--- config.mk ---
export PLATFORM = ihp-sg13g2
export DESIGN_NAME = fetch_unit
export DESIGN_NICKNAME = d
export VERILOG_FILES = /design/src/rtl/fetch_unit.sv
export SDC_FILE = /design/constraint.sdc
export NUM_CORES = 1
export LEC_CHECK = 0
export BUFFER_PORTS_ARGS = -buffer_cell sg13g2_buf_2
export CAP_MARGIN = 20
export CORE_UTILIZATION = 60
export DETAILED_ROUTE_END_ITERATION = 8
export GPL_ROUTABILITY_DRIVEN = 0
export PLACE_DENSITY = 0.88
export SYNTH_ARGS = -nofsm -noshare
export SYNTH_HDL_FRONTEND = slang
export SYNTH_SLANG_ARGS = --single-unit
--- constraint.sdc ---
create_clock -name clk_i -period 1.9 [get_ports clk_i]
set_input_delay 0 -clock clk_i [delete_from_list [all_inputs] [get_ports clk_i]]
set_output_delay 0 -clock clk_i [all_outputs]
set_load 0.01 [all_outputs]
--- src/rtl/fetch_unit.sv ---
// Instruction-fetch stage: owns the PC, captures cache data into a small FIFO,
// and hands {pc, instr} pairs to decode over a valid/ready handshake.
module fetch_unit #(
  parameter logic [31:0] RESET_PC  = 32'h0000_0000,
  parameter int          BUF_DEPTH = 2
) (
  input  logic        clk_i,
  input  logic        rst_i,
  output logic [31:0] pc_o,
  input  logic [31:0] instr_i,
  input  logic        redirect_i,
  input  logic [31:0] redirect_pc_i,
  output logic        dec_valid_o,
  input  logic        dec_ready_i,
  output logic [31:0] dec_instr_o,
  output logic [31:0] dec_pc_o,
  output logic [31:0] retired_cnt_o
);

  localparam int PTR_W = $clog2(BUF_DEPTH);
  localparam int CNT_W = PTR_W + 1;
  localparam logic [CNT_W-1:0] FULL = CNT_W'(BUF_DEPTH);

  function automatic logic [31:0] next_pc(input logic [31:0] pc);
    return pc + 32'd4;
  endfunction

  // Misaligned redirect targets are truncated to a word boundary.
  function automatic logic [31:0] align_pc(input logic [31:0] target);
    return target & ~32'h3;
  endfunction

  logic [31:0]      pc_p0;
  logic [31:0]      pc_buf_p1    [BUF_DEPTH];
  logic [31:0]      instr_buf_p1 [BUF_DEPTH];
  logic [PTR_W-1:0] rd_p1;
  logic [PTR_W-1:0] wr_p1;
  logic [CNT_W-1:0] count_p1;
  logic [31:0]      retired_p1;
  logic             vld_p1;
  logic             pop;
  logic             push;

  assign vld_p1 = (count_p1 != '0);
  assign pop    = vld_p1 & dec_ready_i & ~redirect_i;
  // A full FIFO may still accept when the head leaves in the same cycle.
  assign push   = ~redirect_i & ((count_p1 != FULL) | pop);

  // ---- stage p0: program counter and FIFO control ----
  always_ff @(posedge clk_i) begin
    if (!rst_i) begin
      pc_p0      <= RESET_PC;
      count_p1   <= '0;
      rd_p1      <= '0;
      wr_p1      <= '0;
      retired_p1 <= '0;
    end else if (redirect_i) begin
      pc_p0    <= align_pc(redirect_pc_i);
      count_p1 <= '0;
      rd_p1    <= '0;
      wr_p1    <= '0;
    end else begin
      if (push) begin
        pc_p0 <= next_pc(pc_p0);
        wr_p1 <= wr_p1 + PTR_W'(1);
      end
      if (pop) begin
        rd_p1      <= rd_p1 + PTR_W'(1);
        retired_p1 <= retired_p1 + 32'd1;
      end
      if (push && !pop) begin
        count_p1 <= count_p1 + CNT_W'(1);
      end else if (pop && !push) begin
        count_p1 <= count_p1 - CNT_W'(1);
      end
    end
  end

  // ---- stage p1: FIFO storage (data only, no reset needed) ----
  always_ff @(posedge clk_i) begin
    if (push) begin
      pc_buf_p1[wr_p1]    <= pc_p0;
      instr_buf_p1[wr_p1] <= instr_i;
    end
  end

  assign pc_o          = pc_p0;
  assign dec_valid_o   = vld_p1;
  assign dec_instr_o   = vld_p1 ? instr_buf_p1[rd_p1] : 32'h0;
  assign dec_pc_o      = vld_p1 ? pc_buf_p1[rd_p1] : 32'h0;
  assign retired_cnt_o = retired_p1;

endmodule

# After elaboration in Yosys (flattened, before gate mapping)
# Memories as Yosys holds them, arrays and structs flattened. A register that Yosys moved wholly into a read port is not among the register bits.
# Index checks and enable logic that the tools add are counted.
[word_totals] regBits=68 ram_bits=128 inputBits=68 output_inout_bits=129 wordCells=42 memories=2
[memory_table] name="instr_buf_p1" words=2 width=32 read_ports=1 rd_ports_with_merged_regs=1 write_ports=1 line="35" text="logic [31:0] instr_buf_p1 [BUF_DEPTH];"
[memory_table] name="pc_buf_p1" words=2 width=32 read_ports=1 rd_ports_with_merged_regs=1 write_ports=1 line="34" text="logic [31:0] pc_buf_p1 [BUF_DEPTH];"
[op_classes] n_addsub=6 n_eq_ne=1 n_mux=12 n_bitwise=6 n_reduce_logical=9
[ops] cell="32-bit two-way mux" count=4
[ops] cell="32-bit by 1-bit adder with 32-bit output (second input constant)" count=1
[ops] cell="32-bit by 3-bit adder with 32-bit output (second input constant)" count=1
[ops] cell="1-bit two-way mux" count=6
[ops] cell="2-bit nonzero test" count=3
[ops] cell="2-bit two-way mux" count=2
[ops] cell="1-bit AND" count=3
[ops] cell="1-bit adder (second input constant)" count=2
[ops] cell="2-bit by 1-bit adder with 2-bit output (second input constant)" count=1
[ops] cell="1-bit logical AND" count=2
[ops] cell="1-bit zero test" count=2
[ops] cell="2-bit != test (second input constant)" count=1
[ops] cell="1-bit inverter" count=2
[ops] cell="2-bit AND reduction" count=1
[ops] cell="2-bit OR reduction" count=1
[ops] cell="2-bit by 1-bit subtractor with 2-bit output (second input constant)" count=1
[ops] cell="1-bit OR" count=1

# Longest topological paths before layout
# Gate-level depths: netlist (run 1).
[logic_depth] word_depth=9 ltp_mapped=9 mapped_depth_nobuf=5

# Least setup slack after synthesis (run 1)
# No wires, ideal clock.
[synth_timing] path_kind="register to register" startpoint="register retired_p1[9] (netlist: retired_cnt_o[9])" endpoint="register retired_p1[31] (netlist: retired_cnt_o[31])" setup_time_ps=122 arrival_ps=1121 required_time_ps=1778 path_slack_ps=657 path_stages_with_launch=7 path_buffers=1 synth_period_minus_slack_ps=1243 cell_sequence="dfrbpq_1 > nand4_1 > nor4_2 > nand4_1 > buf_4 > nor4_2 > mux2_1"
[synth_between] elab_chain_len=1
[synth_rtl] element="start, declared" line="39" text="logic [31:0] retired_p1;"
[synth_rtl] element="start signal, assigned" line="69" text="retired_p1 <= retired_p1 + 32'd1;"
[synth_rtl] element="32-bit by 1-bit adder with 32-bit output" line="69"
# No other way between the ends.
# A chain may end at the register's enable or synchronous reset.

# Final worst setup path (run 1)
[layout_timing] startpoint="register count_p1[1]" endpoint="output dec_instr_o[10]"
[layout_between] elab_chain_len=2
[layout_rtl] element="start, declared" line="38" text="logic [CNT_W-1:0] count_p1;"
[layout_rtl] element="start signal, assigned" line="72" text="count_p1 <= count_p1 + CNT_W'(1);"
[layout_rtl] element="start signal, assigned" line="74" text="count_p1 <= count_p1 - CNT_W'(1);"
[layout_rtl] element="2-bit nonzero test" line="44" text="assign vld_p1 = (count_p1 != '0);"
[layout_rtl] element="32-bit two-way mux" line="89" text="assign dec_instr_o = vld_p1 ? instr_buf_p1[rd_p1] : 32'h0;"
[layout_rtl] element="end, declared" line="15" text="output logic [31:0] dec_instr_o,"
# No other way between the ends.

==> flow_summary.rst, run 1 <==
.. list-table::
   :header-rows: 1

   * - Metric
     - Value
   * - Clock root cell
     - buf_8
   * - Initial core utilization
     - 0.613
   * - Count of cell instances traversed by the critical path
     - 5
   * - DRC violation total after the first TritonRoute iteration
     - roughly 720
   * - Share of total power in combinational logic
     - 0.086
   * - Critical Setup Path Class
     - reg -> out
   * - Top Family by Delay on Critical Path
     - simple AND/OR/NAND/NOR gates
   * - Final layout net count
     - about 1500
   * - Leakage power figure
     - 512 nW
   * - Total clock buffers created by CTS
     - 49
   * - Yosys top cell by area
     - dfrbpq_1
   * - Floorplan die area
     - 41700 um2
   * - Worst supply voltage drop on vdd
     - ~7 mV
   * - First-pass iteration count of the detailed router
     - 5
   * - Fraction of layout instances using a drive strength above 1
     - 0.190
   * - Via count of the first global-routing pass
     - 8044
   * - Worst-skew pair later-pin latency
     - 0.38 ns
   * - Area fraction in compound gates after synthesis
     - 0.0681
   * - Highest fanout seen on the critical path
     - 8
   * - Number of levels the H-tree was split into
     - 5
   * - Fill cells
     - 1004
   * - Run status
     - finished, violations left
   * - Mapped Cells
     - roughly 900
   * - Reg2reg setup slack
     - 0.34 ns
   * - Mean instance size in the synthesized netlist
     - between 15 and 20 um2
   * - Number of gates given a new drive strength after cts
     - 0
   * - Leading cell types in the layout, fill and taps excluded
     - 201 x buf_2, 191 x dfrbpq_1, 191 x tiehi
   * - Final setup violation count
     - 0
   * - Unrepaired setup endpoints after global routing
     - false
   * - Number of vias per cell
     - 5.75
   * - Data arrival time at the worst-slack endpoint
     - 1.61 ns
   * - Well-Tap Cells
     - 0
   * - Synth Register Bits
     - 191
   * - Combined buffer and inverter count along the critical path
     - 3
   * - Unique masters post-synth
     - 31
   * - Share of power burned in registers
     - 0.571
   * - Startpoint kind of the worst setup timing path
     - flip-flop
   * - Clock input transition at the sequential cells of the worst setup and hold paths
     - roughly 0.030 ns
   * - Data required time of the critical path
     - 1.90 ns
   * - Global-route wire length before repair
     - 58700 um
   * - Detailed placer's ending HPWL
     - around 26000 um
   * - All-layer global routing usage
     - 0.124
   * - Number of input and output port buffers inserted
     - 190
   * - Time the worst path needs with I/O delays and setup
     - 1.61 ns
   * - Worst stage delay on the critical path
     - 0.46 ns
   * - Xor/xnor cell area share of the yosys netlist
     - 0.0473
   * - Die Y-Extent
     - a little over 200 um
   * - Max Freq
     - 0.621 GHz
   * - Hold violation total from the final report
     - 0
   * - Period utilization
     - 0.847
   * - Antenna-violating nets left
     - 0
   * - Critical path cell sequence
     - nor2_1 -> buf_8 -> buf_2 -> a21oi_1 -> buf_2
   * - Antenna violations before repair
     - 0
   * - Internal portion of total power
     - around 9 mW
   * - Combinational family with the most area after synthesis
     - simple AND/OR/NAND/NOR gates
   * - Row count
     - 44
   * - Post-CTS Setup Bufs
     - 0
   * - Drt wl/cell
     - roughly 28 um
   * - End of the worst register-to-register path
     - instr_buf_p1[0][7]$_DFFE_PP_
   * - Clk network pwr share
     - 0.343
   * - Critical-path top delay cell
     - nor2_1
   * - Critical path startpoint
     - count_p1[1]$_SDFFE_PP0P_
   * - # diodes
     - 0
   * - Minimum hold slack
     - 0.188 ns
   * - Primary flip-flop cell chosen by synthesis mapping
     - dfrbpq_1
   * - Layout overhead on the synthesized area
     - 33.3%
   * - I/O pin total
     - a little under 200
   * - Part of the Yosys area used for sequential elements
     - 0.545
   * - Max Cap Violations
     - 0
   * - Net Sw Frac
     - 0.174
   * - Most frequent standard cell in the layout excluding fill and tap cells
     - buf_2
   * - Clock skew
     - 0.0168 ns
   * - Largest cells by area after synthesis
     - dfrbpq_1 54%, mux2_1 13%, a21oi_1 4.7%, nand2_1 3.6%, xnor2_1 3.5%
   * - Synthesis warning total
     - 1
   * - Area share of and/or/nand/nor cells after synthesis
     - 0.158
   * - Final Max Tran Viols
     - 0
   * - CTS max path bufs
     - 3
   * - Post-synth top area share
     - 0.545
   * - Power per unit of standard cell area
     - 478 nW/um2
   * - Netlist area before placement
     - 17200 um2
   * - TritonCTS clock tree
     - built
   * - Final wirelength
     - 39300 um
   * - Critical R2R Launch
     - count_p1[1]$_SDFFE_PP0P_
   * - Pins over their fanout limit
     - 1
   * - Total via count after detailed routing
     - slightly above 8000
   * - Slew of the pin with the lowest slew margin
     - 0.547 ns
   * - Logic depth of the worst register-to-register path
     - 6
   * - Type of element capturing the critical path
     - output port
   * - Hold Crit Start
     - instr_i[2]
   * - Share of cell area taken by muxes after synthesis
     - 0.134
   * - Total clock sinks
     - 191
   * - Most Frequent Cell on Critical Path
     - buf_2
   * - Min-Delay Path Class
     - in -> reg
   * - Switching pwr
     - 1.90 mW
   * - Overflow left after global routing
     - 0
   * - Drt drc
     - 0
   * - Total of hold buffers inserted after clock tree synthesis
     - 65
   * - Violations in the final reports
     - max-fanout violations
   * - Area inside the core boundary
     - 28000 um2
   * - Relative max-transition margin
     - 0.782
   * - Worst setup path endpoint
     - dec_instr_o[10]
   * - Pin count of the biggest net entering global routing
     - 17
   * - Sum Neg Setup Slack
     - 0 ns
   * - Horizontal die dimension
     - between 200 and 250 um
-- cells by family (layout without fill, tap and decap cells) --
family                 Yosys count  after routing
multiplexers                   127            127
other                            2            195
AND/OR/NAND/NOR                298            298
AO/OA/AOI/OAI                  128            128
XOR/XNOR                        56             56
flip-flops                     191            191
buffers and inverters           97            410
-- worst reg2reg max path, stage by stage, from the launching register on --
cell and delay (ns):
dfrbpq_1 0.25, nand2b_1 0.09, nor2_1 0.04, nor3_1 0.35, buf_4 0.24, buf_1 0.23, mux2_1 0.23
-- power groups by stage --
stage               registers, mW  clock network, mW  logic, mW
finish                       6.25               3.75      0.943
global route                 6.27               3.94       1.02
CTS                          6.23               3.74      0.903
detailed placement           6.27                  0      0.803
global placement             6.24                  0      0.783
floorplan                    6.20                  0      0.554
-- registers in the layout (all words and copies together) (netlist names), named ones only --
name,flops
pc_buf_p1,60
count_p1,2
wr_p1,1
pc_o,30
instr_buf_p1,64
retired_cnt_o,32
rd_p1,1
-- worst min-delay path by stage --
stage                                               end  slack, ns  depth (start not counted)
after floorplan            instr_buf_p1[0][0]$_DFFE_PP_       0.13                          1
after global placement    instr_buf_p1[0][16]$_DFFE_PP_       0.20                          2
after detailed placement   instr_buf_p1[0][2]$_DFFE_PP_       0.20                          2
after CTS                 instr_buf_p1[1][29]$_DFFE_PP_       0.15                          3
after global routing       instr_buf_p1[1][2]$_DFFE_PP_       0.16                          3
final                      instr_buf_p1[0][2]$_DFFE_PP_       0.19                          3
-- metrics by stage --
step           utilization  worst slack [ns]  power [mW]  area (um2)  instances
2_1_floorplan            -             0.657        6.75       18600       1092
3_3_place_gp         0.725             0.394        7.03       20300       1290
3_5_place_dp         0.725             0.367        7.07       20300       1290
4_1_cts              0.817             0.304        10.9       22900       1405
5_1_grt              0.817             0.142        11.2       22900       1405
6_report             0.817             0.291        10.9       22900       1405
-- layer usage --
| metal | track usage | share of wire | vias up | wire length (um) |
|---|---|---|---|---|
| Metal1 | - | - | 4011 | - |
| Metal5 | 0 | 0.00036 | - | 14 |
| Metal4 | 0.0115 | 0.061 | 4 | 2400 |
| Metal3 | 0.173 | 0.40 | 312 | 15700 |
| Metal2 | 0.329 | 0.54 | 3748 | 21200 |
-- cell type report --
class | instances | area [um2] | area share
Timing Repair Buffer | 345 | 3520 | 0.154
Tie cell | 195 | 1420 | 0.0618
Inverter | 15 | 81.6 | 0.00357
Clock buffer | 49 | 1500 | 0.0657
Sequential cell | 191 | 9360 | 0.409
Clock inverter | 1 | 5.44 | 0.000238
Multi-Input combinational cell | 609 | 7010 | 0.306
-- Yosys cell counts, types with 2 or more instances --
| cell type | number |
|---|---|
| buf_1 | 49 |
| and4_1 | 4 |
| o21ai_1 | 37 |
| nand4_1 | 21 |
| or4_1 | 2 |
| and2_1 | 40 |
| nor3_2 | 3 |
| buf_4 | 6 |
| nor3_1 | 11 |
| and3_1 | 3 |
| nor2b_1 | 10 |
| nand3_1 | 21 |
| nand2b_1 | 63 |
| or2_1 | 3 |
| xnor2_1 | 41 |
| buf_8 | 2 |
| a21oi_1 | 89 |
| dfrbpq_1 | 191 |
| xor2_1 | 15 |
| buf_2 | 25 |
| nor2_1 | 14 |
| nor4_2 | 6 |
| mux2_1 | 127 |
| nor4_1 | 10 |
| nand2_1 | 86 |
| inv_1 | 15 |
No activity file was read; power rests on OpenSTA's default activity.
==> run 2: changes to the inputs <==
--- a/config.mk
+++ b/config.mk
@@ -5,12 +5,13 @@
 export SDC_FILE = /design/constraint.sdc
 export NUM_CORES = 1
 export LEC_CHECK = 0
+export ABC_AREA = 1
 export BUFFER_PORTS_ARGS = -buffer_cell sg13g2_buf_2
 export CAP_MARGIN = 20
-export CORE_UTILIZATION = 60
+export CORE_UTILIZATION = 55
 export DETAILED_ROUTE_END_ITERATION = 8
 export GPL_ROUTABILITY_DRIVEN = 0
-export PLACE_DENSITY = 0.88
+export PLACE_DENSITY = 0.82
 export SYNTH_ARGS = -nofsm -noshare
 export SYNTH_HDL_FRONTEND = slang
 export SYNTH_SLANG_ARGS = --single-unit
==> constraint.sdc (replaced) <==
create_clock -name clk_i -period 1.6 [get_ports clk_i]
set_input_delay 0 -clock clk_i [delete_from_list [all_inputs] [get_ports clk_i]]
set_output_delay 0 -clock clk_i [all_outputs]
set_load 0.01 [all_outputs]
==> flow_summary.rst, run 2 <==
.. list-table::
   :header-rows: 1

   * - Metric
     - Value
   * - Total clock buffers created by CTS
     - 49 (unchanged)
   * - Die Y-Extent
     - 208 um (was 204 um)
   * - Horizontal die dimension
     - 208 um (was 204 um)
   * - Post-Route Utilization
     - 0.822 (was 0.817)
   * - Initial core utilization
     - 0.561 (was 0.613)
   * - Synthesis warning total
     - 1 (unchanged)
   * - Part of the Yosys area used for sequential elements
     - 0.567 (was 0.545)
   * - Power per unit of standard cell area
     - 533 nW/um2 (was 478 nW/um2)
   * - Number of levels the H-tree was split into
     - 5 (unchanged)
   * - Clock skew
     - 0.00863 ns (was 0.0168 ns)
   * - Drt drc
     - 0 (unchanged)
   * - Number of vias per cell
     - 5.65 (was 5.75)
   * - Length of routed Metal3 wiring
     - 16900 um (was 15700 um)
   * - CTS max path bufs
     - 3 (unchanged)
   * - Total via count after detailed routing
     - 10000 (was 8075)
   * - Unique masters post-synth
     - 28 (was 31)
   * - Global-route wire length before repair
     - 67000 um (was 58700 um)
   * - Slew of the pin with the lowest slew margin
     - 0.328 ns (was 0.547 ns)
   * - Highest fanout seen on the critical path
     - 5 (was 8)
   * - Largest cells by area after synthesis
     - dfrbpq_1 57%, a21oi_1 8.7%, o21ai_1 7.4%, inv_1 5.4%, nor2_1 5.1% (was dfrbpq_1 54%, mux2_1 13%, a21oi_1 4.7%, nand2_1 3.6%, xnor2_1 3.5%)
   * - First-pass iteration count of the detailed router
     - 5 (unchanged)
   * - Max Freq
     - 0.367 GHz
   * - Non-filler cells in the finished layout
     - 1774 (was 1405)
   * - Pin count of the biggest net entering global routing
     - 17 (unchanged)
   * - Hold violation total from the final report
     - 0 (unchanged)
   * - Clock root cell
     - buf_8 (unchanged)
   * - Unrepaired setup endpoints after global routing
     - true (was false)
   * - Commonest cells in the synthesized netlist
     - 191 x dfrbpq_1, 163 x inv_1, 159 x a21oi_1, 134 x o21ai_1, 116 x nor2_1 (was 191 x dfrbpq_1, 127 x mux2_1, 89 x a21oi_1, 86 x nand2_1, 63 x nand2b_1)
   * - Violations in the final reports
     - max-fanout violations, negative setup slack (was max-fanout violations)
   * - Primary flip-flop cell chosen by synthesis mapping
     - dfrbpq_1 (unchanged)
   * - Library cell with the highest instance count after synthesis
     - dfrbpq_1 (unchanged)
   * - Well-Tap Cells
     - 0 (unchanged)
   * - Dpl cells
     - 1566 (was 1290)
   * - Most frequent standard cell in the layout excluding fill and tap cells
     - buf_2 (unchanged)
   * - Floorplan die area
     - 43300 um2 (was 41700 um2)
   * - I/O pin total
     - 197 (unchanged)
   * - Drt wl/cell
     - 25.1 um (was 28.0 um)
   * - Final Max Tran Viols
     - 0 (unchanged)
   * - Final wirelength
     - 44600 um (was 39300 um)
   * - Final layout net count
     - 1841 (was 1474)
   * - Total clock sinks
     - 191 (unchanged)
   * - Number of flip-flops under the largest register name
     - 64 (unchanged)
   * - Worst supply voltage drop on vdd
     - 7.53 mV (was 6.98 mV)
   * - Clock input transition at the sequential cells of the worst setup and hold paths
     - 0.03 ns (about the same)
   * - Sum of routed wire segments on Metal2
     - 23800 um (was 21200 um)
   * - Reg with most FFs
     - instr_buf_p1 (unchanged)
   * - Final setup violation count
     - 35 (was 0)
   * - # diodes
     - 0 (unchanged)
   * - Data arrival time at the worst-slack endpoint
     - 2.98 ns (was 1.61 ns)
   * - Antenna-violating nets left
     - 0 (unchanged)
   * - Critical Setup Path Class
     - reg -> reg (was reg -> out)
   * - Startpoint kind of the worst setup timing path
     - flip-flop (unchanged)
   * - Pins over their fanout limit
     - 1 (unchanged)
   * - TritonCTS clock tree
     - built (unchanged)
   * - Netlist area before placement
     - 16500 um2 (was 17200 um2)
   * - Period utilization
     - 1.70
   * - Type of element capturing the critical path
     - flip-flop (was output port)
   * - Area inside the core boundary
     - 29400 um2 (was 28000 um2)
   * - Leakage power figure
     - 536 nW (was 512 nW)
   * - Yosys top cell by area
     - dfrbpq_1 (unchanged)
   * - Post-synth top area share
     - 0.567 (was 0.545)
   * - Leading cell types in the layout, fill and taps excluded
     - 228 x buf_2, 220 x buf_1, 191 x tiehi (was 201 x buf_2, 191 x dfrbpq_1, 191 x tiehi)
   * - Minimum setup slack in the final design
     - -1.12 ns (was 0.291 ns)
   * - Reg2reg setup slack
     - -1.12 ns (was 0.34 ns)
   * - Mean instance size in the synthesized netlist
     - 15.3 um2 (was 19.1 um2)
   * - Layout overhead on the synthesized area
     - 46.4% (was 33.3%)
   * - Row count
     - 45 (was 44)
   * - Run status
     - finished, violations left (unchanged)
   * - Data required time of the critical path
     - 1.86 ns (was 1.90 ns)
   * - DRC violation total after the first TritonRoute iteration
     - 748 (was 722)
   * - Max Cap Violations
     - 0 (unchanged)
   * - Synth Register Bits
     - 191 (unchanged)
   * - All-layer global routing usage
     - 0.133 (was 0.124)
   * - Relative max-transition margin
     - 0.869 (was 0.782)
   * - Fraction of layout instances using a drive strength above 1
     - 0.213 (was 0.190)
   * - Time the worst path needs with I/O delays and setup
     - 2.72 ns
   * - Antenna violations before repair
     - 0 (unchanged)
   * - Via count of the first global-routing pass
     - 10000 (was 8044)
   * - Mapped Cells
     - 1075 (was 899)
   * - Detailed placer's ending HPWL
     - 27900 um (was 25900 um)
   * - Overflow left after global routing
     - 0 (unchanged)
   * - Worst-skew pair later-pin latency
     - 0.38 ns (about the same)
   * - Min-Delay Path Class
     - in -> reg (unchanged)
   * - Number of input and output port buffers inserted
     - 190 (unchanged)
   * - Routed wl Metal4
     - 3900 um (was 2400 um)
==> run 2: changes by cell type after synthesis, sizes merged, moves of 20 or more <==
| cell | before | now |
|---|---|---|
| inv | 15 | 165 |
| mux2 | 127 | 0 |
| nor2 | 14 | 117 |
| o21ai | 37 | 134 |
| a21oi | 90 | 159 |
| nand2b | 63 | 1 |
| and2 | 40 | 2 |
| xnor2 | 41 | 3 |
| a22oi | 0 | 26 |
| nor3 | 14 | 40 |
| nand2 | 87 | 107 |
==> run 2: cells by family after synthesis <==
| family | Yosys count | synth area share |
|---|---|---|
| other | 2 | 0.000880 |
| buffers and inverters | 234 | 0.0860 |
| AOI/OAI and AO/OA | 321 | 0.180 |
| xor gates and xnor gates | 4 | 0.00352 |
| DFF | 191 | 0.567 |
| and+or+nand+nor | 323 | 0.162 |
==> run 2: what timing repair did <==
action	in CTS	in global routing
hold buffers	65	0
setup buffers	128	80
pin swaps	18	31
gates resized for setup	23	72
endpoints found under the setup margin	44	94
hold endpoints to repair	102	0
==> run 2: worst max-delay path, stage by stage, from the launching register on <==
cell	delay, ns
dfrbpq_2	0.19
inv_2	0.05
nand2_2	0.05
nand2_2	0.06
nor2_2	0.08
nand2_2	0.08
nor2b_2	0.10
nand2_2	0.10
nor2b_2	0.10
nand2_2	0.09
nor2b_2	0.08
nand2_2	0.07
nor2b_2	0.07
nand2_2	0.08
nor2b_2	0.09
nand2_2	0.10
nor2b_2	0.10
nand4_1	0.13
buf_2	0.13
nor2b_2	0.07
nand2_2	0.07
nor2b_2	0.06
nand3_1	0.13
nor4_2	0.23
buf_2	0.17
a21oi_2	0.06
nor2b_2	0.10
==> run 2: worst paths after layout <==
path                               from                        endpoint  cells past startpoint
max            count_p1[1]$_SDFFE_PP0P_  retired_cnt_o[27]$_SDFFE_PN0P_                     26
max reg2reg    count_p1[1]$_SDFFE_PP0P_  retired_cnt_o[27]$_SDFFE_PN0P_                     26
min                          redirect_i   retired_cnt_o[4]$_SDFFE_PN0P_                      8
min reg2reg  pc_buf_p1[0][26]$_DFFE_PP_      pc_buf_p1[0][26]$_DFFE_PP_                      2
==> run 2: per-layer routing <==
metal   track usage  vias to the layer above  share of wire
Metal4       0.0223                        7          0.087
Metal2        0.347                     4629           0.53
Metal3        0.183                      503           0.38
Metal1            -                     4879              -
Metal5            0                        -        0.00031
==> run 2: per-stage QoR <==
step	power [mW]	setup TNS (ns)	setup WS (ns)	hold WS [ns]	area, um2
floorplan	7.86	-9.37	-0.688	0.114	17900
global placement	8.19	-7.33	-0.494	0.189	20500
detailed placement	8.24	-9.03	-0.639	0.188	20500
CTS	12.8	-14.21	-0.607	0.0483	24000
global route	13.2	-28.99	-1.29	0.187	24100
finish	12.9	-23.16	-1.12	0.183	24100
==> run 2: final cells by class <==
| cell class | count | area (um2) |
|---|---|---|
| fillers | 1060 | 5250 |
| tie cells | 195 | 1420 |
| multi-input cells | 648 | 5920 |
| clock buffers | 51 | 1520 |
| repair buffers | 523 | 4970 |
| flip-flops and latches | 191 | 9370 |
| clock inverters | 1 | 5.44 |
| inverters | 165 | 949 |
==> run 2: power by group <==
| group | switching, mW | internal, mW |
|---|---|---|
| sequential | 0.205 | 7.12 |
| clock | 1.51 | 2.98 |
| combinational | 0.612 | 0.442 |
==> run 3: changes to the inputs <==
--- a/config.mk
+++ b/config.mk
@@ -12,6 +12,7 @@
 export DETAILED_ROUTE_END_ITERATION = 8
 export GPL_ROUTABILITY_DRIVEN = 0
 export PLACE_DENSITY = 0.82
+export SETUP_SLACK_MARGIN = 0.5
 export SYNTH_ARGS = -nofsm -noshare
 export SYNTH_HDL_FRONTEND = slang
 export SYNTH_SLANG_ARGS = --single-unit
==> constraint.sdc (replaced) <==
create_clock -name clk_i -period 1.6 [get_ports clk_i]
set_input_delay 0.08 -clock clk_i [delete_from_list [all_inputs] [get_ports clk_i]]
set_output_delay 0.08 -clock clk_i [all_outputs]
set_load 0.01 [all_outputs]
==> flow_summary.rst, run 3 <==
.. list-table::
   :header-rows: 1

   * - Metric
     - Value
   * - Run status
     - stopped before the end (was finished, violations left)
   * - Failed at
     - 5_1_grt
   * - First reported error
     - [ERROR DPL-0038] Utilization greater than 100%, impossible to legalize
   * - Number of levels the H-tree was split into
     - 5 (unchanged)
   * - Total clock sinks
     - 191 (unchanged)
   * - Die Y-Extent
     - 208 um (unchanged)
   * - Yosys top cell by area
     - dfrbpq_1 (unchanged)
   * - Horizontal die dimension
     - 208 um (unchanged)
   * - Type of the worst endpoint after the last repair
     - sequential cell input
   * - Largest cells by area after synthesis
     - dfrbpq_1 57%, a21oi_1 8.7%, o21ai_1 7.4%, inv_1 5.4%, nor2_1 5.1% (unchanged)
   * - Unique masters post-synth
     - 28 (unchanged)
   * - Part of the Yosys area used for sequential elements
     - 0.567 (unchanged)
   * - Mean instance size in the synthesized netlist
     - 15.3 um2 (unchanged)
   * - Synth Register Bits
     - 191 (unchanged)
   * - Crit. endpoint post-GRT repair
     - retired_cnt_o[14]$_SDFFE_PN0P_/D
   * - Post-synth top area share
     - 0.567 (unchanged)
   * - CTS max path bufs
     - 3 (unchanged)
   * - Number of input and output port buffers inserted
     - 190 (unchanged)
   * - Mapped Cells
     - 1075 (unchanged)
   * - Primary flip-flop cell chosen by synthesis mapping
     - dfrbpq_1 (unchanged)
   * - Total clock buffers created by CTS
     - 49 (unchanged)
   * - Synthesis warning total
     - 1 (unchanged)
   * - Row count
     - 45 (unchanged)
   * - Detailed placer's ending HPWL
     - 28000 um (was 27900 um)
   * - Netlist area before placement
     - 16500 um2 (unchanged)
   * - Pin count of the biggest net entering global routing
     - 17
   * - Initial core utilization
     - 0.561 (unchanged)
   * - Commonest cells in the synthesized netlist
     - 191 x dfrbpq_1, 163 x inv_1, 159 x a21oi_1, 134 x o21ai_1, 116 x nor2_1 (unchanged)
   * - Total placed instance area
     - 20600 um2 (was 20500 um2)
   * - I/O pin total
     - 197 (unchanged)
   * - Library cell with the highest instance count after synthesis
     - dfrbpq_1 (unchanged)
   * - Clock root cell
     - buf_8 (unchanged)
==> run 3: cell counts after synthesis <==
No cell type changed its count.
==> run 3: through the flow <==
step | hold WS [ns] | setup WS, ns | std cells
2_1_floorplan | 0.194 | -0.688 | 1268
3_3_place_gp | 0.272 | -0.540 | 1577
3_5_place_dp | 0.273 | -0.648 | 1579
4_1_cts | 0.0314 | -0.567 | 1817
==> run 3: logic make-up after synthesis <==
kind of cell,after synthesis,share of synthesized area
other cells,2,0.000880
compound gates,321,0.180
xor+xnor,4,0.00352
flops,191,0.567
simple gates,323,0.162
buf+inv,234,0.0860
==> run 3: timing repair <==
action | 4_1_cts
endpoints found under the setup margin | 238
hold buffers | 65
gates resized for setup | 360
endpoints found under the hold margin | 99
cloned | 0
pin swaps | 23
setup buffers | 119
==> run 4: changes to the inputs <==
--- a/config.mk
+++ b/config.mk
@@ -8,11 +8,10 @@
 export ABC_AREA = 1
 export BUFFER_PORTS_ARGS = -buffer_cell sg13g2_buf_2
 export CAP_MARGIN = 20
-export CORE_UTILIZATION = 55
+export CORE_UTILIZATION = 40
 export DETAILED_ROUTE_END_ITERATION = 8
 export GPL_ROUTABILITY_DRIVEN = 0
-export PLACE_DENSITY = 0.82
-export SETUP_SLACK_MARGIN = 0.5
+export PLACE_DENSITY_LB_ADDON = 0.15
 export SYNTH_ARGS = -nofsm -noshare
 export SYNTH_HDL_FRONTEND = slang
 export SYNTH_SLANG_ARGS = --single-unit
==> flow_summary.rst, run 4 (same netlist as run 2, synthesis figures left out) <==
.. list-table::
   :header-rows: 1

   * - Metric
     - Value
   * - Period utilization
     - 1.61
   * - Max Cap Violations
     - 0
   * - Unrepaired setup endpoints after global routing
     - true
   * - Sum of routed wire segments on Metal2
     - roughly 20000 um
   * - Area taken by flip-flops and latches
     - 9370 um2
   * - Final setup violation count
     - 41
   * - Overflow left after global routing
     - 0
   * - Hold Crit Start
     - redirect_i
   * - WHS Endpoint
     - retired_cnt_o[0]$_SDFFE_PN0P_
   * - Total via count after detailed routing
     - 9081
   * - Startpoint kind of the worst setup timing path
     - flip-flop
   * - Row count
     - 53 (was 45)
   * - Number of vias per cell
     - 5.02
   * - Well-Tap Cells
     - 0
   * - Total placed instance area
     - 20700 um2 (was 20600 um2)
   * - Horizontal die dimension
     - 238 um (was 208 um)
   * - Relative max-transition margin
     - 0.909
   * - TritonCTS clock tree
     - built
   * - Logic depth of the worst register-to-register path
     - 31
   * - Max Freq
     - 0.388 GHz
   * - Run status
     - finished, violations left (was stopped before the end)
   * - Floorplan die area
     - 56700 um2
   * - Drt drc
     - 0
   * - Non-filler cells in the finished layout
     - 1809
   * - Number of input and output port buffers inserted
     - 190 (unchanged)
   * - Initial core utilization
     - 0.407 (was 0.561)
   * - Reg2reg setup slack
     - -0.97 ns
   * - Pin count of the biggest net entering global routing
     - 17
   * - Grt Metal3 use
     - 0.146
   * - Data arrival time at the worst-slack endpoint
     - approximately 2.8 ns
   * - Antenna violations before repair
     - 0
   * - Die Y-Extent
     - 238 um (was 208 um)
   * - Worst supply voltage drop on vdd
     - 17.1 mV
   * - Area of the multi-input gates
     - 5920 um2
   * - First-pass iteration count of the detailed router
     - 4
   * - Count of cells along the worst hold path
     - 5
   * - Pins over their fanout limit
     - 1
   * - Worst stage delay on the critical path
     - 0.18 ns
   * - Leakage power figure
     - about 1200 nW
   * - Minimum hold slack
     - 0.0573 ns
   * - Reg with most FFs
     - instr_buf_p1
   * - Drt wl/cell
     - 21.4 um
   * - Min-Delay Path Class
     - in -> reg
   * - All-layer global routing usage
     - 0.0881
   * - Layout overhead on the synthesized area
     - 48.0%
   * - Time the worst path needs with I/O delays and setup
     - 2.57 ns
   * - I/O pin total
     - 197 (unchanged)
   * - Area inside the core boundary
     - between 40000 and 50000 um2
   * - Worst-skew pair later-pin latency
     - roughly 0.37 ns
   * - Slew of the pin with the lowest slew margin
     - 0.229 ns
   * - Total clock buffers created by CTS
     - 49 (unchanged)
   * - Minimum setup slack in the final design
     - -0.974 ns
   * - Most Frequent Cell on Critical Path
     - buf_1
   * - Fill cells
     - 2195
   * - Final Max Tran Viols
     - 0
   * - Critical Setup Path Class
     - reg -> reg
   * - Number of flip-flops under the largest register name
     - 64
   * - End of the worst register-to-register path
     - retired_cnt_o[10]$_SDFFE_PN0P_
   * - Leading cell types in the layout, fill and taps excluded
     - 255 x buf_1, 220 x buf_2, 191 x tiehi
   * - Detailed placer's ending HPWL
     - 28000 um (about the same)
   * - Violations in the final reports
     - max-fanout violations, negative setup slack
   * - CTS max path bufs
     - 3 (unchanged)
   * - Clock skew
     - 0.00623 ns
   * - Antenna-violating nets left
     - 0
   * - Clock input transition at the sequential cells of the worst setup and hold paths
     - ~0.030 ns
   * - # diodes
     - 0
   * - Number of levels the H-tree was split into
     - 5 (unchanged)
   * - DRC violation total after the first TritonRoute iteration
     - 436
   * - Post-Place Worst Slack
     - -0.597 ns (was -0.648 ns)
   * - Via count of the first global-routing pass
     - 9345
   * - Final wirelength
     - between 30000 and 40000 um
   * - Clock root cell
     - buf_8 (unchanged)
   * - Critical-path top delay cell
     - dfrbpq_1
   * - Global-route wire length before repair
     - 59800 um
   * - Routed wl Metal4
     - between 1000 and 1500 um
   * - Critical R2R Launch
     - retired_cnt_o[0]$_SDFFE_PN0P_
   * - Data required time of the critical path
     - 1.84 ns
   * - Post-route cell area
     - between 20000 and 25000 um2
   * - Fraction of layout instances using a drive strength above 1
     - 0.208
   * - Global-route Metal2 utilization
     - 0.212
   * - Highest fanout seen on the critical path
     - 2
   * - Total clock sinks
     - 191 (unchanged)
   * - Dpl cells
     - 1583 (was 1579)
   * - Most frequent standard cell in the layout excluding fill and tap cells
     - buf_1
   * - Total Power Consumption
     - 12.8 mW
   * - Final layout net count
     - 1875
   * - Power per unit of standard cell area
     - 524 nW/um2
   * - Hold violation total from the final report
     - 0
   * - Length of routed Metal3 wiring
     - approximately 17000 um
   * - Most congested layer reported by global routing
     - Metal2
   * - Metal4 Resource Use GR
     - 0.00137
   * - Type of element capturing the critical path
     - flip-flop
==> run 4: stage by stage <==
| stage | util | TNS (ns) |
|---|---|---|
| 2_1_floorplan | - | -9.37 |
| 3_3_place_gp | 0.510 | -7.40 |
| 3_5_place_dp | 0.510 | -8.91 |
| 4_1_cts | 0.592 | -15.06 |
| 5_1_grt | 0.602 | -30.04 |
| 6_report | 0.602 | -20.38 |
==> run 4: how the worst max path moves through the flow <==
stage,endpoint,start
CTS,retired_cnt_o[27]$_SDFFE_PN0P_,retired_cnt_o[0]$_SDFFE_PN0P_
global route,retired_cnt_o[10]$_SDFFE_PN0P_,retired_cnt_o[0]$_SDFFE_PN0P_
floorplan,retired_cnt_o[27]$_SDFFE_PN0P_,count_p1[1]$_SDFFE_PP0P_
global placement,retired_cnt_o[27]$_SDFFE_PN0P_,retired_cnt_o[1]$_SDFFE_PN0P_
finish,retired_cnt_o[10]$_SDFFE_PN0P_,retired_cnt_o[0]$_SDFFE_PN0P_
detailed placement,retired_cnt_o[26]$_SDFFE_PN0P_,retired_cnt_o[2]$_SDFFE_PN0P_
==> run 4: layer usage <==
| layer | vias to the layer above | part of all wire |
|---|---|---|
| Metal2 | 3983 | 0.52 |
| Metal1 | 4935 | - |
| Metal4 | 0 | 0.027 |
| Metal3 | 163 | 0.45 |
| Metal5 | - | 0 |
==> run 4: timing repair <==
item / CTS / global route
hold buffers: 65 / 0
gates resized for setup: 36 / 45
cloned: 0 / 0
setup buffers: 89 / 117
hold endpoints to repair: 98 / 0
setup endpoints to repair: 50 / 60
pin swaps: 14 / 17
==> run 4: final cells by class <==
class | count | area share
clock inverters | 1 | 0.000223
flip-flops and latches | 191 | 0.384
inverters | 165 | 0.0381
clock buffers | 52 | 0.0625
multi-input cells | 648 | 0.242
repair buffers | 557 | 0.215
tie cells | 195 | 0.0579
==> run 4: critical path: cells and delay by family (launching register included) <==
kind	cells	cell delay (ns)
flip-flops	1	0.18
AND/OR/NAND/NOR	11	0.85
buffers and inverters	20	1.41
==> run 4: power breakdown <==
part | internal [mW] | switching, mW
registers | 7.12 | 0.188
clock network | 2.99 | 1.50
logic | 0.458 | 0.551
total | 10.6 | 2.24
